File: src/rtl/register_bit.sv
`default_nettype none
// ============================================================================
// Module   : register_bit
// Purpose  : WIDTH-bit register with load, shift left/right, sync clear,
//            serial out and zero/parity status flags.
// Revision : 1.0 - initial release
// ============================================================================
module register_bit #(
  parameter int                 WIDTH       = 7,
  parameter logic [WIDTH-1:0]   RESET_VALUE = '0
) (
  input  logic             clk,
  input  logic             res,
  input  logic [WIDTH-1:0] d,
  output logic [WIDTH-1:0] q,
  input  logic             en,
  input  logic             clr,
  input  logic [1:0]       mode,
  input  logic             sin,
  output logic             sout,
  output logic             zero,
  output logic             parity
);

  localparam logic [1:0] c_mode_hold  = 2'b00;
  localparam logic [1:0] c_mode_load  = 2'b01;
  localparam logic [1:0] c_mode_shl   = 2'b10;
  localparam logic [1:0] c_mode_shr   = 2'b11;

  logic [WIDTH-1:0] r_q;
  logic [WIDTH-1:0] w_q_next;
  logic             w_sout;

  // Clear outranks enable; with enable low the register simply holds.
  always_comb begin
    w_q_next = r_q;
    if (clr) begin
      w_q_next = RESET_VALUE;
    end else if (en) begin
      case (mode)
        c_mode_hold: w_q_next = r_q;
        c_mode_load: w_q_next = d;
        c_mode_shl:  w_q_next = {r_q[WIDTH-2:0], sin};
        c_mode_shr:  w_q_next = {sin, r_q[WIDTH-1:1]};
        default:     w_q_next = r_q;
      endcase
    end
  end

  always_ff @(posedge clk or negedge res) begin
    if (!res) begin
      r_q <= RESET_VALUE;
    end else begin
      r_q <= w_q_next;
    end
  end

  // Serial output shows the bit that the selected shift would push out.
  always_comb begin
    w_sout = 1'b0;
    case (mode)
      c_mode_shl: w_sout = r_q[WIDTH-1];
      c_mode_shr: w_sout = r_q[0];
      default:    w_sout = 1'b0;
    endcase
  end

  assign q      = r_q;
  assign sout   = w_sout;
  assign zero   = ~|r_q;
  assign parity = ^r_q;

endmodule
`default_nettype wire

File: config.mk
export PLATFORM = ihp-sg13g2
export DESIGN_NAME = register_bit
export DESIGN_NICKNAME = d
export VERILOG_FILES = /design/src/rtl/register_bit.sv
export SDC_FILE = /design/constraint.sdc
export NUM_CORES = 1
export LEC_CHECK = 0
export BUFFER_PORTS_ARGS = -buffer_cell sg13g2_buf_2
export CELL_PAD_IN_SITES_DETAIL_PLACEMENT = 0
export CELL_PAD_IN_SITES_GLOBAL_PLACEMENT = 1
export CORE_AREA = 20 20 83 86
export CTS_BUF_LIST = sg13g2_buf_8
export DETAILED_ROUTE_END_ITERATION = 8
export DIE_AREA = 0 0 103 106
export PLACE_DENSITY = 0.66
export SLEW_MARGIN = 20
export SYNTH_ARGS = -nofsm -noshare
export SYNTH_HDL_FRONTEND = slang
export SYNTH_SLANG_ARGS = --single-unit
File: constraint.sdc
create_clock -name clk -period 1 [get_ports clk]
set_input_delay 0.05 -clock clk [delete_from_list [all_inputs] [get_ports clk]]
set_output_delay 0.05 -clock clk [all_outputs]
set_load 0.02 [all_outputs]
# Yosys cells after proc, flatten, opt, wreduce, memory -nomap -nowiden
# Cells that the tools add are included.
# word_totals
output_inout_bits,10
reg_bits,7
# classes
reduce_logical,6
n_eq_ne,4
n_mux,4
# op_table
cell,count
$pmux W7 S3,1
$mux W7,2
$reduce_or A7 Y1,1
$reduce_xor A7 Y1,1
$eq A2 B2 Y1 const B,2
$eq A2 B1 Y1 const B,1
$logic_not A2 Y1,1
$ne A2 B2 Y1 const B,1
$pmux W1 S2,1
$reduce_and A2 Y1,1
$reduce_bool A2 Y1,1
$logic_not A1 Y1,1

# Depth between registers and ports, before layout
# Gate-level depths: netlist of run 1.
# logic_depth
depth_word,4
mapped_depth,6
ltp_nobuf,4

# Least setup slack after synthesis of run 1
# No wires, ideal clock.
# synth_timing
path_kind,register to output
from,reg r_q[3] (netlist: q[3])
to,out zero
setup_slack_ns,0.197
path_stages_with_launch,3
arrival_time_ns,0.753
required_ns,0.950
path_cell_list,dfrbpq_1 > or4_1 > nor4_1
# synth_via
elab_chain_len,2
# synth_lines
item,line_no,text
from (decl),30,logic [WIDTH-1:0] r_q;
from (signal assigned),54,r_q <= w_q_next;
$reduce_or A7 Y1,70,assign zero = ~|r_q;
$logic_not A1 Y1,70,
to (decl),21,"output logic zero,"
# Every way passes these cells.

# Final worst setup path of run 1
# layout_timing
from,reg r_q[0] (netlist: q[0])
to,out parity
# layout_via
elab_chain_len,1
# layout_lines
item,line_no,text
$reduce_xor A7 Y1,71,assign parity = ^r_q;
to (decl),22,output logic parity
# Every way passes these cells.

==> out/metrics.json, run 1 <==
{
  "setup_path": {
    "crit_path_frequent_cell": "xnor2_1",
    "critical_path_required_ns": 0.95,
    "startpoint_type": "flip-flop",
    "timing.critical_path.cells": "xor2_1 -> xnor2_1 -> xnor2_1 -> buf_2",
    "critical_path_class": "reg -> out",
    "worst_ep_arrival_time_ns": 0.86,
    "cp_slowest_cell": "dfrbpq_1",
    "critical-path-max-stage-delay_ns": 0.25,
    "timing.critical_path.to_type": "output port",
    "crit_fanout": 6
  },
  "clock_network": {
    "cts_buffers": 3,
    "clock-sinks": 7,
    "buffer_levels_on_the_longest_clock_path": 2,
    "tritoncts": "done",
    "holdBufCountCts": 0,
    "cts_root_buf": "buf_8",
    "cts_max_level": 1,
    "cts.repair.resized": 0,
    "postCtsSetupBuffers": 0,
    "cts.clk_slew.worst_paths_ns": 0.02,
    "clk-insertion-delay-late_ns": 0.12
  },
  "routing": {
    "post_detailed_route_via_to_cell_ratio": 5.35,
    "route.final.wire_length_um": 2270,
    "detail_route.wirelength.metal2_um": 1340,
    "routed-via-count": 508,
    "first_drt_pass_iteration_count": 3,
    "metal4RoutedLength_um": 2,
    "drtIter0Drc": 24,
    "routed_wire_length_per_instance_um": 23.9,
    "remaining_drc_errors": 0,
    "detail-route-antenna-nets": 0,
    "metal3_length_um": 932
  },
  "global_routing": {
    "grt_util_all_layers_pct": 3.05,
    "grt_antenna_before_repair": 0,
    "grt_start_max_net_pins": 9,
    "globalRouteOverflowTotal": 0,
    "number_of_global_route_vias_before_repair": 533,
    "grt_pass1_wl_um": 3570
  },
  "cells_and_area": {
    "area_used_by_sequential_logic_in_the_layout_um2": 343,
    "nFillCells": 277,
    "fin_util_pct": 32.6,
    "final_net_count": 110,
    "drive_gt1_share_pct": 27.4,
    "multi_input_comb_area_um2": 524,
    "largest_reg_flops": 7,
    "finish.instance_area_um2": 1230,
    "antenna-diode-count": 0,
    "syn_to_final_growth_pct": 21.0
  },
  "pwr": {
    "power_switching_share_pct": 21.6,
    "irDropWorstVdd_uv": 516,
    "cellInternalPower_w": 0.000718,
    "leakage_power_nw": 161,
    "power.combinational.fraction_pct": 21.3,
    "clkPwrFrac_pct": 32.6,
    "power_switching_w": 0.000198,
    "seqPwrFrac_pct": 46.1,
    "pwr_density_cell_nw_per_um2": 744
  },
  "sta": {
    "setup_viols_final": 0,
    "setup_total_negative_slack_ns": 0,
    "min_period_over_period_pct": 90.5,
    "clock-skew-final_ns": 0.000179,
    "period_minus_slack_ns": 0.905,
    "report.final.slew_viol_count": 0,
    "fanout_violations": 0,
    "hold_slack_ns": 0.0967,
    "max_freq_mhz": 1100,
    "worst_slew_margin_rel_pct": 89.7,
    "number_of_hold_slack_violations_in_the_final_timing_report": 0,
    "grt_setup_unrepaired": "false",
    "timing_worst_slew_pin_value_ns": 0.258
  },
  "synthesis": {
    "ys_dominant_reg_cell": "dfrbpq_1",
    "ys_types": 19,
    "cell_count_after_synthesis": 67,
    "netlist.area_leader.share_pct": 33.7,
    "synthesis.nets": 81,
    "synth_top_cells_by_count": "10 x o21ai_1, 8 x inv_1, 7 x a221oi_1, 7 x dfrbpq_1, 6 x nor2_1",
    "yosysSeqAreaShare_pct": 33.7,
    "synthesis.area_um2": 1020,
    "synth_top_area_cell": "dfrbpq_1",
    "synth_seq_cells": 7,
    "yosys.cell_count.top_type": "o21ai_1",
    "synthesis.area_per_instance_um2": 15.2,
    "synth_warnings": 1,
    "netlist_top_cells_area": "dfrbpq_1 34%, a221oi_1 10%, buf_16 8.9%"
  },
  "die": {
    "tap_cells": 0,
    "floorplan.rows": 16,
    "fp.dieH_um": 106,
    "num_io_pins": 24,
    "die_extent_in_x_um": 103,
    "design.core.area_um2": 3770,
    "floorplan.die_area_um2": 10900,
    "starting_density_of_the_core_pct": 27.0
  },
  "run": {
    "maxCapViolCount": 0
  },
  "placement": {
    "numPortBuffers": 23,
    "sum_of_net_half_perimeters_after_detailed_placement_um": 1940,
    "globalplace.congestion": 0.527,
    "area_after_dpl_um2": 1160
  },
  "min_path": {
    "min-delay-path-class": "in -> reg"
  },
  "status": {
    "run_status": "finished, final reports clean"
  }
}
==> final cells by class <==
class	count	area share, %
clock inverter	1	0.442
multi-input combinational	48	42.6
sequential	7	27.8
timing repair buffer	28	19.9
clock buffer	3	5.74
inverter	8	3.53
==> metal layers <==
layer	part of all wire, %	up-vias	track usage [%]
Metal1	-	296	-
Metal2	59	210	8.74
Metal3	41	2	4.18
Metal4	0.088	0	0
Metal5	0	-	0
==> final timing paths <==
kind,startpoint,end,slack (ns),depth (start not counted)
setup / recovery,q[0],parity,0.09,4
hold / removal,clr,q[1],0.1,2
setup reg to reg,q[3],q[2],0.21,4
hold reg to reg,q[4],q[4],0.36,2
max in group asynchronous,res,q[2],0.81,1
min in group asynchronous,res,q[0],0.17,1
==> power groups by stage <==
stage / logic [W] / clock network, W / registers (W)
3_5_place_dp: 0.000198 / 0 / 0.000426
5_1_grt: 0.000215 / 0.000319 / 0.000427
4_1_cts: 0.000199 / 0.000302 / 0.000424
2_1_floorplan: 0.000125 / 0 / 0.000432
6_report: 0.000195 / 0.000299 / 0.000423
3_3_place_gp: 0.000197 / 0 / 0.000425
==> metrics by stage <==
step	power, W	cells	worst slack (ns)
CTS	0.000924	95	0.0840
finish	0.000916	95	0.0945
floorplan	0.000557	67	0.197
global route	0.000960	95	0.0271
global placement	0.000622	91	0.178
detailed placement	0.000624	91	0.192
==> logic make-up (layout without fill, tap and decap cells) <==
kind of cell / Yosys count / after routing / synth area share (%)
buffers and inverters: 12 / 40 / 14.8
multiplexers: 3 / 3 / 5.35
XOR/XNOR: 6 / 6 / 8.56
AND/OR/NAND/NOR: 20 / 20 / 16.9
flip-flops: 7 / 7 / 33.7
AO/OA/AOI/OAI: 19 / 19 / 20.7
==> placed cells by master (no fill, tap or decap), drive strengths merged <==
master,synthesis,layout
xnor2,5,5
and2,1,1
nor2b,3,3
nand2,3,3
o21ai,10,10
buf,4,31
a21oi,2,2
nor2,6,6
nor4,1,1
a221oi,7,7
dfrbpq,7,7
mux2,3,3
xor2,1,1
nand3,2,2
or4,1,1
inv,8,9
nand2b,3,3
==> critical path: cells and delay by family, from the launching register on <==
| family | cells | cell delay, ns |
|---|---|---|
| xor+xnor | 3 | 0.38 |
| flops | 1 | 0.25 |
| buf+inv | 1 | 0.11 |
(Power assumes the default switching activity.)
==> run 2, diff against run 1 <==
--- a/config.mk
+++ b/config.mk
@@ -6,4 +6,5 @@
 export NUM_CORES = 1
 export LEC_CHECK = 0
+export ABC_AREA = 1
 export BUFFER_PORTS_ARGS = -buffer_cell sg13g2_buf_2
 export CELL_PAD_IN_SITES_DETAIL_PLACEMENT = 0
@@ -13,5 +14,5 @@
 export DETAILED_ROUTE_END_ITERATION = 8
 export DIE_AREA = 0 0 103 106
-export PLACE_DENSITY = 0.66
+export PLACE_DENSITY = 0.72
 export SLEW_MARGIN = 20
 export SYNTH_ARGS = -nofsm -noshare
==> constraint.sdc (replaced) <==
create_clock -name clk -period 1 [get_ports clk]
set_input_delay 0.05 -clock clk [delete_from_list [all_inputs] [get_ports clk]]
set_output_delay 0.05 -clock clk [all_outputs]
set_load 0.005 [all_outputs]
==> run 2 against run 1 <==
  * Synthesized cell count is 48% higher
  * Sequential power is 4% lower
  * Clock-buffer cell count stayed put
  * Register-to-register slack better by 0.09 ns
  * Hold slack better by 0.072 ns
  * Clock skew is 0.0018 ns higher
  * Sequential share of layout area is 3.1 points lower
  * Clock power hardly changed
  * Sequential cell count stayed put
  * First-iteration DRC count is 4.2% higher
  * Critical path type unchanged
  * Highest routed layer is now Metal3
==> out/metrics.json, run 2 <==
{
  "synthesis": {
    "synth_seq_cells": 7,
    "synth_top_cells_by_count": "45 x nand2_1, 13 x nor2_1, 9 x nor2b_1",
    "netlist_top_cells_area": "dfrbpq_1 31%, nand2_1 30%, nor2_1 8.6%",
    "synthesis.area_per_instance_um2": 11.1,
    "yosysSeqAreaShare_pct": 31.3,
    "netlist.area_leader.share_pct": 31.3,
    "synthesis.nets": 113,
    "synthesis.area_um2": 1100,
    "synth_warnings": 1,
    "cell_count_after_synthesis": 99,
    "synth_top_area_cell": "dfrbpq_1",
    "ys_types": 13,
    "ys_dominant_reg_cell": "dfrbpq_1",
    "yosys.cell_count.top_type": "nand2_1"
  },
  "pwr": {
    "irDropWorstVdd_uv": 5100,
    "design_power_total_w": 0.000835,
    "pwr_density_cell_nw_per_um2": 602,
    "leakage_power_nw": 152
  },
  "global_routing": {
    "grt_util_all_layers_pct": 3.61,
    "grt_pass1_wl_um": 4270,
    "number_of_global_route_vias_before_repair": 681,
    "grt_antenna_before_repair": 0,
    "globalRouteOverflowTotal": 0,
    "grt_start_max_net_pins": 8
  },
  "cells_and_area": {
    "mostFrequentLayoutCell": "nand2_1",
    "final_net_count": 142,
    "fin_util_pct": 36.8,
    "finish.instance_area_um2": 1390,
    "layout.cells.most_common_list": "45 x nand2_1, 23 x buf_2, 13 x nor2_1",
    "antenna-diode-count": 0,
    "nFillCells": 267,
    "syn_to_final_growth_pct": 26.7,
    "drive_gt1_share_pct": 22.8,
    "largest_reg_flops": 7,
    "layout.cells.non_filler": 127
  },
  "die": {
    "floorplan.die_area_um2": 10900,
    "die_extent_in_x_um": 103,
    "starting_density_of_the_core_pct": 29.0,
    "fp.dieH_um": 106,
    "design.core.area_um2": 3770,
    "num_io_pins": 24,
    "floorplan.rows": 16,
    "tap_cells": 0
  },
  "clock_network": {
    "holdBufCountCts": 0,
    "tritoncts": "done",
    "cts_buffers": 3,
    "clk-insertion-delay-late_ns": 0.12,
    "postCtsSetupBuffers": 0,
    "clock-sinks": 7,
    "cts_max_level": 1,
    "cts.repair.resized": 0,
    "cts_root_buf": "buf_8",
    "buffer_levels_on_the_longest_clock_path": 2,
    "cts.clk_slew.worst_paths_ns": 0.02
  },
  "routing": {
    "metal3_length_um": 1210,
    "route.final.wire_length_um": 2500,
    "detail-route-antenna-nets": 0,
    "detail_route.wirelength.metal2_um": 1290,
    "routed_wire_length_per_instance_um": 19.7,
    "routed-via-count": 622,
    "remaining_drc_errors": 0,
    "metal4RoutedLength_um": 0,
    "post_detailed_route_via_to_cell_ratio": 4.90,
    "first_drt_pass_iteration_count": 4,
    "drtIter0Drc": 25
  },
  "setup_path": {
    "worst_ep_arrival_time_ns": 0.85,
    "critical_path_class": "reg -> out",
    "timing.critical_path.to_type": "output port",
    "critical_path_required_ns": 0.95,
    "startpoint_type": "flip-flop",
    "crit_fanout": 7
  },
  "run": {
    "maxCapViolCount": 0
  },
  "sta": {
    "setup_total_negative_slack_ns": 0,
    "min_period_over_period_pct": 89.9,
    "max_freq_mhz": 1110,
    "setup_viols_final": 0,
    "number_of_hold_slack_violations_in_the_final_timing_report": 0,
    "period_minus_slack_ns": 0.899,
    "grt_setup_unrepaired": "false",
    "timing_worst_slew_pin_value_ns": 0.254,
    "clock-skew-final_ns": 0.00195,
    "fanout_violations": 0,
    "worst_slew_margin_rel_pct": 89.9,
    "report.final.slew_viol_count": 0
  },
  "placement": {
    "sum_of_net_half_perimeters_after_detailed_placement_um": 2010,
    "globalplace.congestion": 0.520,
    "area_after_dpl_um2": 1310,
    "numPortBuffers": 23,
    "placedCellCount": 123
  },
  "min_path": {
    "min-delay-path-class": "in -> async"
  },
  "status": {
    "run_status": "finished, final reports clean"
  }
}
[run 2: cell count changes in the layout (fill, tap and decap cells not counted), moves of 4 or more]
| cell | delta |
|---|---|
| buf_1 | -4 |
| o21ai_1 | -8 |
| a221oi_1 | -7 |
| nor2_1 | +7 |
| nand2_1 | +42 |
| nor2b_1 | +6 |
[run 2: report_power, final]
part | internal, W | switching (W) | total [W]
Clock | 0.000223 | 0.0000774 | 0.000300
Combinational | 0.0000647 | 0.0000652 | 0.000130
Sequential | 0.000394 | 0.0000109 | 0.000405
[run 2: layout make-up]
cell class	instances	area [um^2]	area share, %
Clock buffer	3	70.8	5.10
Clock inverter	1	5.44	0.392
Inverter	8	43.5	3.14
Multi-Input combinational cell	84	709	51.1
Sequential cell	7	343	24.7
Timing Repair Buffer	24	216	15.6
[run 2: path summary, 6_finish.rpt]
kind                       slack (ns)  cells past startpoint  from     end
max                              0.10                      5  q[1]  parity
min                              0.17                      1   res    q[1]
max reg2reg                      0.30                      6  q[2]    q[3]
min reg2reg                      0.37                      2  q[5]    q[5]
max in group asynchronous        0.81                      1   res    q[6]
min in group clk                 0.17                      4   clr    q[3]
[run 2: metal layers]
| layer | global-route usage [%] | part of all wire (%) | vias up |
|---|---|---|---|
| Metal3 | 5.99 | 48 | 0 |
| Metal1 | - | - | 358 |
| Metal5 | 0 | 0 | - |
| Metal4 | 0 | 0 | 0 |
| Metal2 | 8.87 | 52 | 264 |
[run 2: kinds of logic after synthesis]
group / after synthesis / share of synthesized area [%]
simple gates: 73 / 51.7
compound gates: 3 / 2.48
xor+xnor: 8 / 10.6
buf+inv: 8 / 3.97
flops: 7 / 31.3
[run 2: per-stage QoR]
stage               setup slack, ns  hold WS, ns
floorplan                     0.364        0.147
global placement              0.230        0.293
detailed placement            0.218        0.295
CTS                          0.0804        0.168
global route                0.00675        0.170
finish                        0.101        0.169
[run 2: critical path: stages, from the launching register on]
cell and delay [ns]:
dfrbpq_1 0.27, xor2_1 0.18, xnor2_1 0.11, nand2_1 0.06, nand2_1 0.04, buf_2 0.07
